<file path="src/rtl/alu_scheduler.sv">
// alu_scheduler: one R-type op per handshake onto shared ALU/shifter/multiplier; out_valid 2 cycles after accept (MULTU: MUL_CYCLES+1).
// Result holds in DONE until out_ready; in_ready only in IDLE. Define ALU_SCHED_MUL_EN to enable MULTU/MFHI/MFLO and HI/LO.
module alu_scheduler #(
  parameter int WIDTH      = 32,
  parameter int MUL_CYCLES = 32
) (
  input  logic               clk,
  input  logic               rst_n,
  input  logic               in_valid,
  output logic               in_ready,
  input  logic [5:0]         funct,
  input  logic [WIDTH-1:0]   dataA,
  input  logic [WIDTH-1:0]   dataB,
  output logic               out_valid,
  input  logic               out_ready,
  output logic [WIDTH-1:0]   result,
  output logic               err,
  output logic [WIDTH-1:0]   alu_dataA,
  output logic [WIDTH-1:0]   alu_dataB,
  output logic [2:0]         alu_control,
  input  logic [WIDTH-1:0]   alu_sum,
  output logic [WIDTH-1:0]   shf_datain,
  output logic [WIDTH-1:0]   shf_shiftnum,
  input  logic [WIDTH-1:0]   shf_dataout,
  output logic [WIDTH-1:0]   mul_multiplicand,
  output logic [WIDTH-1:0]   mul_multiplier,
  output logic               mul_start,
  input  logic [2*WIDTH-1:0] mul_dataout
);

  localparam logic [5:0] F_AND = 6'b100100;
  localparam logic [5:0] F_OR  = 6'b100101;
  localparam logic [5:0] F_ADD = 6'b100000;
  localparam logic [5:0] F_SUB = 6'b100010;
  localparam logic [5:0] F_SLT = 6'b101010;
  localparam logic [5:0] F_SRL = 6'b000010;

`ifdef ALU_SCHED_MUL_EN
  localparam logic [5:0] F_MULTU = 6'b011001;
  localparam logic [5:0] F_MFHI  = 6'b010000;
  localparam logic [5:0] F_MFLO  = 6'b010010;
  localparam int CW = (MUL_CYCLES > 1) ? $clog2(MUL_CYCLES) : 1;
  localparam logic [CW-1:0] CNT_LOAD = CW'(MUL_CYCLES - 1);

  typedef enum logic [1:0] {IDLE, EXEC, MUL, DONE} state_t;

  logic [WIDTH-1:0] hi_q, hi_d, lo_q, lo_d;
  logic [CW-1:0]    cnt_q, cnt_d;
  logic             is_mfhi, is_mflo;
`else
  typedef enum logic [1:0] {IDLE, EXEC, DONE} state_t;

  logic unused_mul_dataout;
  assign unused_mul_dataout = ^mul_dataout;
`endif

  state_t           state_q, state_d;
  logic [5:0]       funct_q, funct_d;
  logic [WIDTH-1:0] a_q, a_d, b_q, b_d;
  logic [WIDTH-1:0] result_q, result_d;
  logic             err_q, err_d;

  logic             is_alu, is_srl;
  logic [2:0]       alu_ctl;

  always_comb begin
    is_alu  = 1'b1;
    is_srl  = 1'b0;
    alu_ctl = 3'b000;
`ifdef ALU_SCHED_MUL_EN
    is_mfhi = 1'b0;
    is_mflo = 1'b0;
`endif
    case (funct_q)
      F_AND:   alu_ctl = 3'b000;
      F_OR:    alu_ctl = 3'b001;
      F_ADD:   alu_ctl = 3'b010;
      F_SUB:   alu_ctl = 3'b110;
      F_SLT:   alu_ctl = 3'b111;
      F_SRL: begin
        is_alu = 1'b0;
        is_srl = 1'b1;
      end
`ifdef ALU_SCHED_MUL_EN
      F_MFHI: begin
        is_alu  = 1'b0;
        is_mfhi = 1'b1;
      end
      F_MFLO: begin
        is_alu  = 1'b0;
        is_mflo = 1'b1;
      end
`endif
      default: is_alu = 1'b0;
    endcase
  end

  always_comb begin
    state_d          = state_q;
    funct_d          = funct_q;
    a_d              = a_q;
    b_d              = b_q;
    result_d         = result_q;
    err_d            = err_q;
`ifdef ALU_SCHED_MUL_EN
    hi_d             = hi_q;
    lo_d             = lo_q;
    cnt_d            = cnt_q;
`endif
    in_ready         = 1'b0;
    out_valid        = 1'b0;
    alu_dataA        = '0;
    alu_dataB        = '0;
    alu_control      = 3'b000;
    shf_datain       = '0;
    shf_shiftnum     = '0;
    mul_multiplicand = '0;
    mul_multiplier   = '0;
    mul_start        = 1'b0;

    case (state_q)
      IDLE: begin
        in_ready = 1'b1;
        if (in_valid) begin
          funct_d = funct;
          a_d     = dataA;
          b_d     = dataB;
`ifdef ALU_SCHED_MUL_EN
          if (funct == F_MULTU) begin
            state_d = MUL;
            cnt_d   = CNT_LOAD;
          end else begin
            state_d = EXEC;
          end
`else
          state_d = EXEC;
`endif
        end
      end

      EXEC: begin
        state_d  = DONE;
        err_d    = 1'b0;
        result_d = '0;
        if (is_alu) begin
          alu_dataA   = a_q;
          alu_dataB   = b_q;
          alu_control = alu_ctl;
          result_d    = alu_sum;
        end else if (is_srl) begin
          shf_datain   = a_q;
          shf_shiftnum = {{(WIDTH-5){1'b0}}, b_q[4:0]};
          result_d     = shf_dataout;
        end
`ifdef ALU_SCHED_MUL_EN
        else if (is_mfhi) begin
          result_d = hi_q;
        end else if (is_mflo) begin
          result_d = lo_q;
        end
`endif
        else begin
          err_d = 1'b1;
        end
      end

`ifdef ALU_SCHED_MUL_EN
      // Counter is strictly decreasing, so only the first MUL cycle sees CNT_LOAD.
      MUL: begin
        mul_multiplicand = a_q;
        mul_multiplier   = b_q;
        mul_start        = (cnt_q == CNT_LOAD);
        if (cnt_q == '0) begin
          hi_d     = mul_dataout[2*WIDTH-1:WIDTH];
          lo_d     = mul_dataout[WIDTH-1:0];
          result_d = mul_dataout[WIDTH-1:0];
          err_d    = 1'b0;
          state_d  = DONE;
        end else begin
          cnt_d = cnt_q - CW'(1);
        end
      end
`endif

      DONE: begin
        out_valid = 1'b1;
        if (out_ready) state_d = IDLE;
      end

      default: state_d = IDLE;
    endcase
  end

  always_ff @(posedge clk or negedge rst_n) begin
    if (!rst_n) begin
      state_q  <= IDLE;
      funct_q  <= '0;
      a_q      <= '0;
      b_q      <= '0;
      result_q <= '0;
      err_q    <= 1'b0;
`ifdef ALU_SCHED_MUL_EN
      hi_q     <= '0;
      lo_q     <= '0;
      cnt_q    <= '0;
`endif
    end else begin
      state_q  <= state_d;
      funct_q  <= funct_d;
      a_q      <= a_d;
      b_q      <= b_d;
      result_q <= result_d;
      err_q    <= err_d;
`ifdef ALU_SCHED_MUL_EN
      hi_q     <= hi_d;
      lo_q     <= lo_d;
      cnt_q    <= cnt_d;
`endif
    end
  end

  assign result = result_q;
  assign err    = err_q;

endmodule

</file>
<file path="config.mk">
export PLATFORM = ihp-sg13g2
export DESIGN_NAME = alu_scheduler
export DESIGN_NICKNAME = d
export VERILOG_FILES = /design/src/rtl/alu_scheduler.sv
export SDC_FILE = /design/constraint.sdc
export NUM_CORES = 1
export LEC_CHECK = 0
export ABC_AREA = 1
export BUFFER_PORTS_ARGS = -buffer_cell sg13g2_buf_2
export CAP_MARGIN = 20
export CORE_UTILIZATION = 40
export CTS_CLUSTER_DIAMETER = 150
export CTS_CLUSTER_SIZE = 6
export DETAILED_ROUTE_END_ITERATION = 10
export PLACE_DENSITY_LB_ADDON = 0.25
export SETUP_SLACK_MARGIN = 0.5
export SLEW_MARGIN = 30
export SYNTH_ARGS = -nofsm -noshare
export SYNTH_HDL_FRONTEND = slang
export SYNTH_SLANG_ARGS = --single-unit
export TNS_END_PERCENT = 20
</file>
<file path="constraint.sdc">
create_clock -name clk -period 1.6 [get_ports clk]
set_input_delay 0.08 -clock clk [delete_from_list [all_inputs] [get_ports clk]]
set_output_delay 0.08 -clock clk [all_outputs]
set_load 0.02 [all_outputs]
</file>
# Word level (Yosys, flattened, before mapping)

Index checks and enable logic that the tools add are counted.

Bits in latches: 0
Memories kept: 0
Word-level logic and storage cells: 44
Bits in writable memories: 0
Output and inout port bits: 231
ROM bits: 0
Flip-flop bits (word level): 105

Shifts and indexed selects: 0
$lt $le $gt $ge: 0
Div/mod/pow operators: 0
Bitwise gates (word level): 0
Multiply operators: 0
Mux-type cells: 24
$add $sub $neg: 0
Equal/unequal tests: 10
Reduce and logical (&&, ||, !) cells: 4

Operators with widths:

| cell                                                | count |
|---|---|
| two-way mux 32 bit                                  | 9 |
| equality test 6 bit, second input constant          | 5 |
| two-way mux 5 bit                                   | 3 |
| case mux 3 bit (4 select lines)                     | 1 |
| equality test 6 x 2 -> 1 bit, second input constant | 1 |
| two-way mux 1 bit                                   | 6 |
| two-way mux 3 bit                                   | 2 |
| case mux 2 bit (3 select lines)                     | 1 |
| OR reduction 5 bit                                  | 1 |
| two-way mux 2 bit                                   | 2 |
| inequality test 2 bit, second input constant        | 2 |
| AND reduction 2 bit                                 | 2 |
| equality test 2 x 1 -> 1 bit, second input constant | 1 |
| equality test 2 bit, second input constant          | 1 |
| zero test 2 bit                                     | 1 |

# Depth between registers and ports, before layout

Gate-level depths: netlist of the first run.

Depth after elaboration: 5
Mapped depth: 8

# Least setup slack after synthesis of the first run

No wires, ideal clock.

Path type: register to output
From: register funct_q[1]
To: output port shf_datain[11]
Buffers on the path: 3
Stages on the path, launching flop included: 8
Setup slack: 0.671 ns
Arrival time: 0.849 ns
Required time: 1.520 ns
Path through: dfrbpq_1 -> inv_4 -> nor2_1 -> nand3_1 -> buf_4 -> buf_8 -> buf_8 -> nor3_1

Cells in the longest elaborated chain, start to end: 5
Elaborated cells on any way between the ends: 12

Ends and longest elaborated chain:

| item                                                                       | RTL line | RTL |
|---|---|---|
| start, declared                                                            | 58       | `logic [5:0] funct_q, funct_d;` |
| start signal, assigned                                                     | 209      | `funct_q <= funct_d;` |
| equality test 6 bit / equality test 6 x 2 -> 1 bit (equally long branches) | 74       | `case (funct_q)` |
| OR reduction 5 bit (no line) / two-way mux 1 bit (equally long branches)   | n/a      |  |
| two-way mux 1 bit / two-way mux 32 bit (equally long branches)             | 74, 150  |  |
| two-way mux 32 bit (*)                                                     | 145      | `if (is_alu) begin` |
| two-way mux 32 bit (*)                                                     | 121      | `case (state_q)` |
| end, declared                                                              | 22       | `output logic [WIDTH-1:0] shf_datain,` |

Mark *: on every way between the ends. The rest lies on a longest branch, timed or not.

# Worst setup path in the final report of the first run

From: register funct_q[5]
To: output port shf_datain[7]

Same word-level chain as after synthesis.

==> results by group, run 1 <==
Run status
  – Outcome: finished with violations
  – Failing checks: max-fanout violations

STA
  – Setup tns final: 0 ns
  – Final number of max-transition violations: 0
  – Number of failing setup endpoints in the final timing report: 0
  – Maximum frequency from static timing analysis: about 700 MHz
  – Unrepaired setup endpoints after global routing: yes
  – Final-layout worst hold slack: 0.0705 ns
  – Hold Fails Final Rpt: 0
  – Actual transition at the worst max-transition pin: 0.241 ns
  – Relative slew slack: 0.904
  – Period minus WS final: 1.42 ns
  – Setup slack of the critical path after layout: between 0.15 and 0.2 ns
  – Final worst path period share: 0.885
  – Worst clock skew: 0.00423 ns
  – Number of max-fanout violations in the final report: 1

Pwr
  – Total power after layout: 0.0125 W
  – Lkg Pwr: roughly 830 nW
  – Peak supply drop: a little over 8 mV
  – Pwr Density: 719 nW/µm²

Worst setup path
  – Family with the most delay on the worst path: buffers and inverters
  – Critical path's slowest cell: sg13g2_dfrbpq_2
  – Top cell by count, worst path: sg13g2_buf_1
  – Critical path type: reg2out
  – Critical Path End Type: primary output
  – Endpoint arrival time on the critical path: 1.34 ns
  – Cell-by-cell trace of the critical path: buf_1 -> nor2_2 -> nand3_1 -> buf_4 -> buf_16 -> buf_1 -> buf_1 -> nor3_1 -> buf_2
  – Slowest Stage Delay on Critical Path: 0.19 ns
  – Required time worst endpoint: roughly 1.5 ns
  – Buffers plus inverters on the worst setup path: 6
  – Critical Path Fanout Max: 6
  – Kind of launch point of the worst setup path: register

Synth
  – Post-synth top cells: 105 x sg13g2_dfrbpq_1, 92 x sg13g2_buf_1, 75 x sg13g2_nor2_1
  – Biggest area consumer among synthesized cells: sg13g2_dfrbpq_1
  – Synthesis-stage register bit count: 105
  – Synthesized area divided by synthesized cell count: 16.6 µm²
  – Dominant cell by count in the synthesized netlist: sg13g2_dfrbpq_1
  – Mapped cell area: approximately 11000 µm²
  – Number of distinct standard cells referenced by the synthesized netlist: 24
  – Fraction of the yosys area taken by sequential cells: 0.451
  – Largest cells by area after synthesis: sg13g2_dfrbpq_1 45%, sg13g2_buf_1 5.9%, sg13g2_nor2b_1 5.1%, sg13g2_nor2_1 4.8%, sg13g2_mux2_1 4.8%
  – Area share of the largest cell type after synthesis: 0.451
  – Ys flop type: sg13g2_dfrbpq_1
  – Warning count from the yosys run: 1
  – Post-synthesis cell count: 687

Die
  – Total die area: 41500 µm²
  – Tapcell count: 0
  – Number of core rows: 44
  – Initial core utilization: 0.407
  – Core box area: 28000 µm²
  – Boundary Pins: 433
  – Die extent in x: 204 µm
  – DIE HEIGHT: 204 µm

GRT
  – Global routing Metal4 resource utilization: 0.000535
  – Metal3 usage: 0.154
  – All-layer global routing usage: 0.0957
  – Via count of the first global-routing pass: ~6.2k
  – Final global-route overflow total: 0
  – Maximum number of pins on one net before global-route repair: 17
  – Wire length of the first global-routing pass: between 40 and 50 mm
  – Most crowded layer after global routing: Metal2
  – Global routing usage on Metal2: 0.237
  – Number of antenna violations at the first check in global routing: 0

Detailed routing
  – DRT Wirelength: 31.6 mm
  – Initial DRC Count: 260
  – Wl on Metal2: around 17 mm
  – Number of routed nets with antenna violations: 0
  – Metal4 WL post-DR: 653 µm
  – Metal3 routed wirelength: 13.8 mm
  – First drt pass iteration count: 4
  – Wirelength per Cell: 27.1 µm
  – Number of DRC violations after detailed routing: 0
  – Vias per inst: roughly 5.0
  – Total via count in the routed design: 5792

Cells and area
  – Design Area, Final: 17300 µm²
  – Final nets: 1360
  – Diodes inserted: 0
  – Fraction of layout cells with a size suffix above 1: 0.420
  – Area growth syn-to-layout: 52.0%

Clocking
  – CTS H-tree lvls: 4
  – Register clock-pin slew on the reported worst setup and hold paths: 0.03 ns
  – CTS tree: done
  – Clk root buf: sg13g2_buf_8
  – # clock sinks: about 110
  – Deepest clock path buffer count: 2
  – Worst-Skew Late Latency: 0.30 ns
  – Cts bufs inserted: 17

Place
  – DP Worst Slack: between 0.2 and 0.3 ns
  – Cell Area, Placed: 13600 µm²
  – DP HPWL: 23.5 mm
  – RD Place Congestion: slightly above 0.6
  – Count of buffers from port buffering: 276

Worst hold path
  – Class of the tightest hold or removal check: in2reg

Run
  – Max_cap viols: 0
-- state kept, by name, summed over array words and instances (netlist names) --
name and flops:
a_q 32, b_q 32, result 32, funct_q 6, state_q 2, err 1
-- worst reg2reg max path, stage by stage (launching register included) --
cell             delay (ns)
sg13g2_dfrbpq_2        0.19
sg13g2_buf_1           0.08
sg13g2_nor2_2          0.06
sg13g2_nand3_1         0.08
sg13g2_buf_4           0.11
sg13g2_buf_8           0.08
sg13g2_buf_1           0.07
sg13g2_buf_1           0.13
sg13g2_buf_1           0.16
sg13g2_nor2b_1         0.11
sg13g2_nor2b_1         0.07
sg13g2_a21oi_2         0.07
-- power by group --
group / total, W / switching [W] / internal (W)
Combinational: 0.00454 / 0.00248 / 0.00206
Sequential: 0.00567 / 0.000359 / 0.00531
Clock: 0.00225 / 0.000740 / 0.00151
-- area by class of cell --
| cell class | instances | area, µm² |
|---|---|---|
| Multi-Input combinational cell | 395 | 4500 |
| Sequential cell | 105 | 5150 |
| Timing Repair Buffer | 502 | 5920 |
| Clock buffer | 17 | 749 |
| Fill cell | 1412 | 10700 |
| Inverter | 45 | 301 |
| Tie cell | 92 | 668 |
| Clock inverter | 7 | 38.1 |
-- cells in the final DEF, fill, tap and decap left out, types with 3 or more instances in the layout --
| cell | instances |
|---|---|
| sg13g2_and3_1 | 27 |
| sg13g2_dfrbpq_2 | 6 |
| sg13g2_buf_2 | 287 |
| sg13g2_tielo | 92 |
| sg13g2_buf_4 | 6 |
| sg13g2_dlygate4sd3_1 | 103 |
| sg13g2_inv_1 | 46 |
| sg13g2_nor2_1 | 73 |
| sg13g2_buf_1 | 73 |
| sg13g2_nor2b_1 | 64 |
| sg13g2_nor3_2 | 61 |
| sg13g2_o21ai_1 | 3 |
| sg13g2_nand2_2 | 34 |
| sg13g2_mux2_1 | 30 |
| sg13g2_nand2_1 | 8 |
| sg13g2_buf_16 | 27 |
| sg13g2_a21oi_2 | 32 |
| sg13g2_a21oi_1 | 40 |
| sg13g2_nor2_2 | 6 |
| sg13g2_buf_8 | 23 |
| sg13g2_nor3_1 | 15 |
| sg13g2_dfrbpq_1 | 99 |
-- path summary, 6_finish.rpt --
kind / start / to / slack (ns) / depth (start not counted)
hold reg to reg: err / err / 0.31 / 2
min in group asynchronous: rst_n / funct_q[3] / 0.18 / 2
setup / recovery: funct_q[5] / shf_datain[7] / 0.18 / 9
max in group asynchronous: rst_n / b_q[19] / 1.08 / 3
setup reg to reg: funct_q[5] / result[5] / 0.27 / 11
hold / removal: shf_dataout[27] / result[27] / 0.07 / 4
-- through the flow --
step,cells,utilization
3_3_place_gp,1009,0.486
4_1_cts,1151,0.591
2_1_floorplan,778,-
3_5_place_dp,1009,0.486
6_report,1163,0.618
5_1_grt,1163,0.618
-- what timing repair did --
| item | CTS | global route |
|---|---|---|
| hold buffers | 103 | 0 |
| resized for setup | 71 | 71 |
| endpoints found under the hold margin | 103 | 0 |
| cloned | 0 | 0 |
| setup buffers | 15 | 12 |
| pin swaps | 5 | 16 |
| endpoints found under the setup margin | 142 | 167 |
-- cell families after synthesis --
logic type	share of synthesized area
and+or+nand+nor	0.252
buffers and inverters	0.173
DFF	0.451
AOI/OAI and AO/OA	0.0750
muxes	0.0478
other	0.000637
-- metal layers --
layer   share of wire  vias to the layer above
Metal1              -                     3075
Metal2           0.54                     2609
Metal3           0.44                      108
Metal4          0.021                        0
Metal5              0                        -
No activity file was read; power rests on OpenSTA's default activity.
==> inputs of run 2 (changes only) <==
--- a/config.mk
+++ b/config.mk
@@ -12,6 +12,7 @@
 export CTS_CLUSTER_DIAMETER = 150
 export CTS_CLUSTER_SIZE = 6
 export DETAILED_ROUTE_END_ITERATION = 10
+export HOLD_SLACK_MARGIN = 0.1
 export PLACE_DENSITY_LB_ADDON = 0.25
 export SETUP_SLACK_MARGIN = 0.5
 export SLEW_MARGIN = 30
==> run 2 against run 1 <==
The flow still finishes with violations (max-fanout violations). Clock-buffer cell count is the same. Core utilization grew 1.4 points. Non-clock buffer count grew 33. Combinational power is essentially flat. Hold slack gained 0.11 ns. Total power grew 0.23%. Critical endpoint is now shf_datain[16].
==> results by group, run 2 (same netlist as run 1, synthesis figures left out) <==
Pwr
  – Pwr Density: 704 nW/µm² (was 719 nW/µm²)
  – Net switching share of the total power: 0.288 (was 0.287)
  – Fraction of power consumed by the clock network: 0.180 (was 0.181)
  – Sw Pwr: 0.00359 W (was 0.00357 W)
  – Lkg Pwr: 820 nW (was 830 nW)
  – Gate power share: 0.366 (was 0.364)
  – Peak supply drop: 7.36 mV (was 8.22 mV)
  – Cell-internal power: 0.00889 W (was 0.00888 W)
  – Share of total power in sequential cells: 0.454 (was 0.455)

Worst setup path
  – Critical path type: reg2out (unchanged)
  – Endpoint arrival time on the critical path: 1.29 ns (was 1.34 ns)
  – Critical Path Fanout Max: 7 (was 6)
  – Buffers plus inverters on the worst setup path: 6 (unchanged)
  – Kind of launch point of the worst setup path: register (unchanged)
  – Critical path's slowest cell: sg13g2_dfrbpq_2 (unchanged)
  – Slowest Stage Delay on Critical Path: 0.19 ns (about the same)
  – Cell-by-cell trace of the critical path: buf_1 -> nor2_1 -> nand3_1 -> buf_4 -> buf_8 -> buf_4 -> buf_8 -> nor3_2 -> buf_2 (was buf_1 -> nor2_2 -> nand3_1 -> buf_4 -> buf_16 -> buf_1 -> buf_1 -> nor3_1 -> buf_2)
  – Required time worst endpoint: 1.52 ns (about the same)
  – Family with the most delay on the worst path: buffers and inverters (unchanged)
  – Critical Path End Type: primary output (unchanged)

Cells and area
  – Fraction of layout cells with a size suffix above 1: 0.406 (was 0.420)
  – Most frequent standard cell in the layout excluding fill and tap cells: sg13g2_buf_2 (unchanged)
  – Area growth syn-to-layout: 55.6% (was 52.0%)
  – Final nets: 1393 (was 1360)
  – Design Area, Final: 17700 µm² (was 17300 µm²)
  – Commonest cells after routing, fill and taps aside: 287 x sg13g2_buf_2, 137 x sg13g2_dlygate4sd3_1, 100 x sg13g2_dfrbpq_1, 92 x sg13g2_tielo, 75 x sg13g2_nor2_1 (was 287 x sg13g2_buf_2, 103 x sg13g2_dlygate4sd3_1, 99 x sg13g2_dfrbpq_1, 92 x sg13g2_tielo)
  – Diodes inserted: 0 (unchanged)

Clocking
  – CTS tree: done (unchanged)
  – Worst-Skew Late Latency: 0.30 ns (about the same)
  – Register clock-pin slew on the reported worst setup and hold paths: 0.03 ns (about the same)
  – CTS H-tree lvls: 4 (unchanged)
  – Deepest clock path buffer count: 2 (unchanged)
  – Clk root buf: sg13g2_buf_8 (unchanged)
  – Cts bufs inserted: 17 (unchanged)
  – # clock sinks: 105 (unchanged)

GRT
  – Via count of the first global-routing pass: 6347 (was 6184)
  – All-layer global routing usage: 0.101 (was 0.0957)
  – Number of antenna violations at the first check in global routing: 0 (unchanged)
  – Final global-route overflow total: 0 (unchanged)
  – Maximum number of pins on one net before global-route repair: 17 (unchanged)
  – Wire length of the first global-routing pass: 47.1 mm (was 44.9 mm)

Die
  – DIE HEIGHT: 204 µm (unchanged)
  – Boundary Pins: 433 (unchanged)
  – Die extent in x: 204 µm (unchanged)
  – Total die area: 41500 µm² (unchanged)
  – Number of core rows: 44 (unchanged)
  – Initial core utilization: 0.407 (unchanged)
  – Tapcell count: 0 (unchanged)
  – Core box area: 28000 µm² (unchanged)

STA
  – Setup tns final: 0 ns (unchanged)
  – Final worst path period share: 0.854 (was 0.885)
  – Hold Fails Final Rpt: 0 (unchanged)
  – Final number of max-transition violations: 0 (unchanged)
  – Maximum frequency from static timing analysis: 732 MHz (was 707 MHz)
  – Number of failing setup endpoints in the final timing report: 0 (unchanged)
  – Unrepaired setup endpoints after global routing: yes (unchanged)
  – Number of max-fanout violations in the final report: 1 (unchanged)
  – Actual transition at the worst max-transition pin: 0.245 ns (was 0.241 ns)
  – Period minus WS final: 1.37 ns (was 1.42 ns)
  – Relative slew slack: 0.902 (was 0.904)
  – Worst clock skew: 0.00426 ns (was 0.00423 ns)

Run
  – Max_cap viols: 0 (unchanged)

Run status
  – Outcome: finished with violations (unchanged)
  – Failing checks: max-fanout violations (unchanged)

Detailed routing
  – Wirelength per Cell: 27.4 µm (was 27.1 µm)
  – First drt pass iteration count: 4 (unchanged)
  – Number of DRC violations after detailed routing: 0 (unchanged)
  – Vias per inst: 4.98 (about the same)
  – DRT Wirelength: 32.8 mm (was 31.6 mm)
  – Initial DRC Count: 314 (was 260)
  – Total via count in the routed design: 5961 (was 5792)
  – Number of routed nets with antenna violations: 0 (unchanged)

Place
  – DP HPWL: 23.5 mm (unchanged)
  – Count of buffers from port buffering: 276 (unchanged)
  – Cell Area, Placed: 13600 µm² (unchanged)
  – RD Place Congestion: 0.612 (unchanged)

Worst hold path
  – Class of the tightest hold or removal check: in2async (was in2reg)
run 2: layout make-up:
| cell class | instances | area, µm² |
|---|---|---|
| clock buffer | 17 | 749 |
| tie | 92 | 668 |
| timing repair buffer | 535 | 6330 |
| clock inverter | 7 | 38.1 |
| sequential | 105 | 5150 |
| multi-input combinational | 395 | 4490 |
| fill | 1361 | 10300 |
| inverter | 45 | 299 |
run 2: routing by layer:
metal,global-route usage,wire (µm)
Metal5,0,0
Metal3,0.157,14300
Metal2,0.254,17700
Metal4,0.00246,796
run 2: final timing paths:
path                            start              to  cells past startpoint  slack (ns)
min in group clk                  err             err                      2        0.31
setup / recovery           funct_q[5]  shf_datain[16]                      9        0.23
setup reg to reg           funct_q[5]      result[31]                     11        0.31
hold / removal                  rst_n      result[28]                      2        0.18
max in group asynchronous       rst_n         b_q[14]                      3        1.07
hold reg to reg                   err             err                      2        0.31
run 2: worst reg2reg max path, stage delays in order (launching register included):
cell             delay [ns]
sg13g2_dfrbpq_2        0.20
sg13g2_inv_4           0.03
sg13g2_nor2_2          0.07
sg13g2_nand3_1         0.13
sg13g2_nand2_2         0.09
sg13g2_buf_2           0.10
sg13g2_buf_8           0.07
sg13g2_buf_1           0.08
sg13g2_buf_1           0.09
sg13g2_buf_2           0.17
sg13g2_nand2_2         0.08
sg13g2_a21oi_2         0.07
run 2: repair_timing:
item	4_1_cts	5_1_grt
endpoints found under the setup margin	142	168
resized for setup	71	61
hold buffers	137	0
hold endpoints to repair	103	0
pin swaps	5	11
setup buffers	15	11
run 2: power by group through the flow:
| stage | combinational (W) | clock (W) | sequential (W) |
|---|---|---|---|
| 6_report | 0.00457 | 0.00225 | 0.00567 |
| 2_1_floorplan | 0.00272 | 0 | 0.00584 |
| 3_3_place_gp | 0.00358 | 0 | 0.00566 |
| 3_5_place_dp | 0.00360 | 0 | 0.00569 |
| 5_1_grt | 0.00494 | 0.00240 | 0.00575 |
| 4_1_cts | 0.00414 | 0.00230 | 0.00567 |
run 2: through the flow:
step / utilization / hold slack (ns) / setup slack [ns] / std cells / total power [W]
2_1_floorplan: - / 0.161 / 0.671 / 778 / 0.00855
3_3_place_gp: 0.486 / 0.222 / 0.313 / 1009 / 0.00924
3_5_place_dp: 0.486 / 0.226 / 0.295 / 1009 / 0.00929
4_1_cts: 0.610 / 0.186 / 0.258 / 1185 / 0.0121
5_1_grt: 0.633 / 0.197 / 0.153 / 1196 / 0.0131
6_report: 0.633 / 0.184 / 0.234 / 1196 / 0.0125
==> inputs of run 3 (changes only) <==
--- a/config.mk
+++ b/config.mk
@@ -5,10 +5,11 @@
 export SDC_FILE = /design/constraint.sdc
 export NUM_CORES = 1
 export LEC_CHECK = 0
-export ABC_AREA = 1
 export BUFFER_PORTS_ARGS = -buffer_cell sg13g2_buf_2
 export CAP_MARGIN = 20
-export CORE_UTILIZATION = 40
+export CELL_PAD_IN_SITES_DETAIL_PLACEMENT = 1
+export CELL_PAD_IN_SITES_GLOBAL_PLACEMENT = 1
+export CORE_UTILIZATION = 34
 export CTS_CLUSTER_DIAMETER = 150
 export CTS_CLUSTER_SIZE = 6
 export DETAILED_ROUTE_END_ITERATION = 10
==> run 3 against run 2 <==
The run still ends with max-fanout violations unresolved. Non-clock buffer count is 40 lower. Sequential power is 5.1% higher. Routed wire length is 7.3% higher. Clock skew is 0.0010 ns lower. Critical path depth is 2 lower. Fmax is 6.0% lower. Combinational power is 28% lower. Area after synthesis is 14% lower. Clock power is 2% higher. Flip-flop and latch count stayed put. Via count is 11% lower. Core utilization is 6.0 points lower. Largest cell class unchanged. Largest power group unchanged.
==> results by group, run 3 <==
Pwr
  – Peak supply drop: 9.14 mV (was 7.36 mV)
  – Fraction of power consumed by the clock network: 0.199 (was 0.180)
  – Sw Pwr: 0.00296 W (was 0.00359 W)
  – Net switching share of the total power: 0.256 (was 0.288)
  – Cell-internal power: 0.00859 W (was 0.00889 W)
  – Gate power share: 0.286 (was 0.366)
  – Pwr Density: 717 nW/µm² (was 704 nW/µm²)
  – Lkg Pwr: 824 nW (was 820 nW)
  – Share of total power in sequential cells: 0.515 (was 0.454)

Cells and area
  – Fillcell total: 1789 (was 1361)
  – Area growth syn-to-layout: 64.6% (was 55.6%)
  – Final standard cell utilization of the core: 0.572 (was 0.633)
  – Most frequent standard cell in the layout excluding fill and tap cells: sg13g2_buf_2 (unchanged)
  – Diodes inserted: 0 (unchanged)
  – Non-filler instance count after layout: 1010 (was 1196)
  – Fraction of layout cells with a size suffix above 1: 0.343 (was 0.406)
  – Final nets: 1207 (was 1393)
  – Commonest cells after routing, fill and taps aside: 253 x sg13g2_buf_2, 135 x sg13g2_dlygate4sd3_1, 100 x sg13g2_dfrbpq_1, 92 x sg13g2_tielo, 88 x sg13g2_and2_1 (was 287 x sg13g2_buf_2, 137 x sg13g2_dlygate4sd3_1, 100 x sg13g2_dfrbpq_1, 92 x sg13g2_tielo, 75 x sg13g2_nor2_1)

STA
  – Final number of max-transition violations: 0 (unchanged)
  – Number of max-fanout violations in the final report: 1 (unchanged)
  – Period minus WS final: 1.45 ns (was 1.37 ns)
  – Maximum frequency from static timing analysis: 688 MHz (was 732 MHz)
  – Setup slack of the critical path after layout: 0.147 ns (was 0.234 ns)
  – Relative slew slack: 0.900 (was 0.902)
  – Setup tns final: 0 ns (unchanged)
  – Worst clock skew: 0.00327 ns (was 0.00426 ns)
  – Unrepaired setup endpoints after global routing: yes (unchanged)
  – Final worst path period share: 0.908 (was 0.854)
  – Actual transition at the worst max-transition pin: 0.251 ns (was 0.245 ns)
  – Number of failing setup endpoints in the final timing report: 0 (unchanged)
  – Hold Fails Final Rpt: 0 (unchanged)

Detailed routing
  – First drt pass iteration count: 4 (unchanged)
  – Number of routed nets with antenna violations: 0 (unchanged)
  – Metal4 WL post-DR: 1.28 mm (was 796 µm)
  – DRT Wirelength: 35.2 mm (was 32.8 mm)
  – Total via count in the routed design: 5319 (was 5961)
  – Vias per inst: 5.27 (was 4.98)
  – Metal3 routed wirelength: 14.2 mm (was 14.3 mm)
  – Initial DRC Count: 279 (was 314)
  – Highest metal layer used by the detailed router: Metal5 (was Metal4)
  – Wl on Metal2: 19.7 mm (was 17.7 mm)
  – Wirelength per Cell: 34.8 µm (was 27.4 µm)
  – Number of DRC violations after detailed routing: 0 (unchanged)

Synth
  – Post-synth top cells: 105 x sg13g2_dfrbpq_1, 102 x sg13g2_and2_1, 98 x sg13g2_buf_1 (was 105 x sg13g2_dfrbpq_1, 92 x sg13g2_buf_1, 75 x sg13g2_nor2_1)
  – Ys flop type: sg13g2_dfrbpq_1 (unchanged)
  – Synthesized area divided by synthesized cell count: 18.6 µm² (was 16.6 µm²)
  – Area share of the largest cell type after synthesis: 0.525 (was 0.451)
  – Fraction of synthesized area in multiplexers: 0.132 (was 0.0478)
  – Post-synthesis cell count: 528 (was 687)
  – Post-synthesis share of cell area spent on and, or, nand and nor gates: 0.139 (was 0.252)
  – Dominant cell by count in the synthesized netlist: sg13g2_dfrbpq_1 (unchanged)
  – Synthesis-stage register bit count: 105 (unchanged)
  – Warning count from the yosys run: 1 (unchanged)
  – Number of distinct standard cells referenced by the synthesized netlist: 24 (unchanged)
  – Largest family of logic cells by synthesized area: simple AND/OR/NAND/NOR gates (unchanged)
  – Xor and xnor area share after synthesis: 0 (unchanged)
  – Largest cells by area after synthesis: sg13g2_dfrbpq_1 53%, sg13g2_mux2_1 13%, sg13g2_and2_1 9.4%, sg13g2_buf_1 7.3%, sg13g2_a22oi_1 3.5% (was sg13g2_dfrbpq_1 45%, sg13g2_buf_1 5.9%, sg13g2_nor2b_1 5.1%, sg13g2_nor2_1 4.8%, sg13g2_mux2_1 4.8%)
  – Mapped cell area: 9800 µm² (was 11400 µm²)
  – Biggest area consumer among synthesized cells: sg13g2_dfrbpq_1 (unchanged)
  – Compound-Gate Fraction of Synth Area: 0.0673 (was 0.0750)
  – Fraction of the yosys area taken by sequential cells: 0.525 (was 0.451)

Worst hold path
  – Class of the tightest hold or removal check: in2async (unchanged)

Place
  – DP HPWL: 23.6 mm (was 23.5 mm)
  – DP Worst Slack: 0.194 ns (was 0.295 ns)
  – RD Place Congestion: 0.589 (was 0.612)
  – Number of placed instances with taps included: 833 (was 1009)
  – Count of buffers from port buffering: 276 (unchanged)

Clocking
  – Worst-Skew Late Latency: 0.30 ns (about the same)
  – Deepest clock path buffer count: 2 (unchanged)
  – Cts bufs inserted: 17 (unchanged)
  – Clk root buf: sg13g2_buf_8 (unchanged)
  – CTS H-tree lvls: 4 (unchanged)
  – # clock sinks: 105 (unchanged)
  – CTS tree: done (unchanged)
  – Register clock-pin slew on the reported worst setup and hold paths: 0.03 ns (about the same)

Worst setup path
  – Endpoint arrival time on the critical path: 1.37 ns (was 1.29 ns)
  – Cell-by-cell trace of the critical path: mux2_1 -> nor3_2 -> and2_2 -> buf_8 -> buf_8 -> and2_1 -> buf_2 (was buf_1 -> nor2_1 -> nand3_1 -> buf_4 -> buf_8 -> buf_4 -> buf_8 -> nor3_2 -> buf_2)
  – Critical Path End Type: primary output (unchanged)
  – Buffers plus inverters on the worst setup path: 3 (was 6)
  – Top cell by count, worst path: sg13g2_buf_8
  – Slowest Stage Delay on Critical Path: 0.20 ns (was 0.19 ns)
  – Critical path type: reg2out (unchanged)
  – Required time worst endpoint: 1.52 ns (about the same)
  – Kind of launch point of the worst setup path: register (unchanged)
  – Critical Path Fanout Max: 5 (was 7)
  – Critical path's slowest cell: sg13g2_dfrbpq_2 (unchanged)
  – Family with the most delay on the worst path: simple AND/OR/NAND/NOR gates (was buffers and inverters)

Die
  – Initial core utilization: 0.348 (was 0.407)
  – Boundary Pins: 433 (unchanged)
  – DIE HEIGHT: 205 µm (was 204 µm)
  – Die extent in x: 205 µm (was 204 µm)
  – Core box area: 28200 µm² (was 28000 µm²)
  – Total die area: 41900 µm² (was 41500 µm²)
  – Tapcell count: 0 (unchanged)
  – Number of core rows: 44 (unchanged)

Run
  – Max_cap viols: 0 (unchanged)

GRT
  – Maximum number of pins on one net before global-route repair: 17 (unchanged)
  – Number of antenna violations at the first check in global routing: 0 (unchanged)
  – Wire length of the first global-routing pass: 48.7 mm (was 47.1 mm)
  – Via count of the first global-routing pass: 5650 (was 6347)
  – Final global-route overflow total: 0 (unchanged)
  – All-layer global routing usage: 0.106 (was 0.101)

Run status
  – Failing checks: max-fanout violations (unchanged)
  – Outcome: finished with violations (unchanged)
==> run 3: changes by cell type in the layout (fill, tap and decap cells not counted), moves of 26 or more <==
cell            before  now
sg13g2_and2_1        0   88
sg13g2_nor2b_1      64    2
sg13g2_nor3_2       61    2
sg13g2_mux2_1       30   71
sg13g2_nor2_1       75   34
sg13g2_inv_1        47    8
sg13g2_nand2_2      35    0
sg13g2_buf_2       287  253
sg13g2_a21oi_2      32    0
sg13g2_a22oi_1       0   32
sg13g2_and3_1       27    1
==> run 3: logic make-up after synthesis <==
group / after synthesis
and+or+nand+nor: 156
DFF: 105
buffers and inverters: 129
AOI/OAI and AO/OA: 66
muxes: 71
other: 1
==> run 3: repair_timing <==
item / in CTS / in global routing
hold buffers: 135 / 0
setup buffers: 6 / 12
gates resized for setup: 47 / 56
gates cloned: 0 / 0
endpoints found under the setup margin: 145 / 196
pin swaps: 5 / 4
endpoints found under the hold margin: 103 / 0
==> run 3: area by class of cell <==
cell class | count | area [µm²] | share of cell area
Inverter | 1 | 5.44 | 0.000337
Clock inverter | 7 | 38.1 | 0.00236
Timing Repair Buffer | 495 | 6160 | 0.382
Clock buffer | 17 | 749 | 0.0465
Tie cell | 92 | 668 | 0.0414
Multi-Input combinational cell | 293 | 3350 | 0.208
Sequential cell | 105 | 5150 | 0.319
==> run 3: path summary, 6_finish.rpt <==
check	startpoint	endpoint	slack, ns	cells after the start
setup / recovery	funct_q[2]	alu_dataA[0]	0.15	7
hold / removal	rst_n	a_q[13]	0.15	2
setup reg to reg	funct_q[2]	result[17]	0.37	9
hold reg to reg	result[22]	result[22]	0.30	2
max in group asynchronous	rst_n	a_q[30]	1.06	3
min in group clk	in_valid	funct_q[2]	0.20	4
==> run 3: per-stage QoR <==
step                      cell area [µm²]  hold WS (ns)  power [W]
after floorplan                     10500         0.177    0.00774
after global placement              12100         0.274    0.00858
after detailed placement            12100         0.275    0.00871
after CTS                           15600         0.142     0.0114
after global routing                16100         0.157     0.0121
final                               16100         0.151     0.0116
==> run 3: power by group through the flow <==
stage	clock (W)	sequential [W]	combinational, W
after floorplan	0	0.00599	0.00175
after global routing	0.00244	0.00607	0.00356
final	0.00230	0.00596	0.00330
after detailed placement	0	0.00594	0.00277
after CTS	0.00234	0.00593	0.00309
after global placement	0	0.00590	0.00267
==> run 3: per-layer routing <==
layer / up-vias / global-route usage
Metal1: 2622 / -
Metal2: 2570 / 0.278
Metal3: 125 / 0.151
Metal4: 2 / 0.00922
Metal5: - / 0
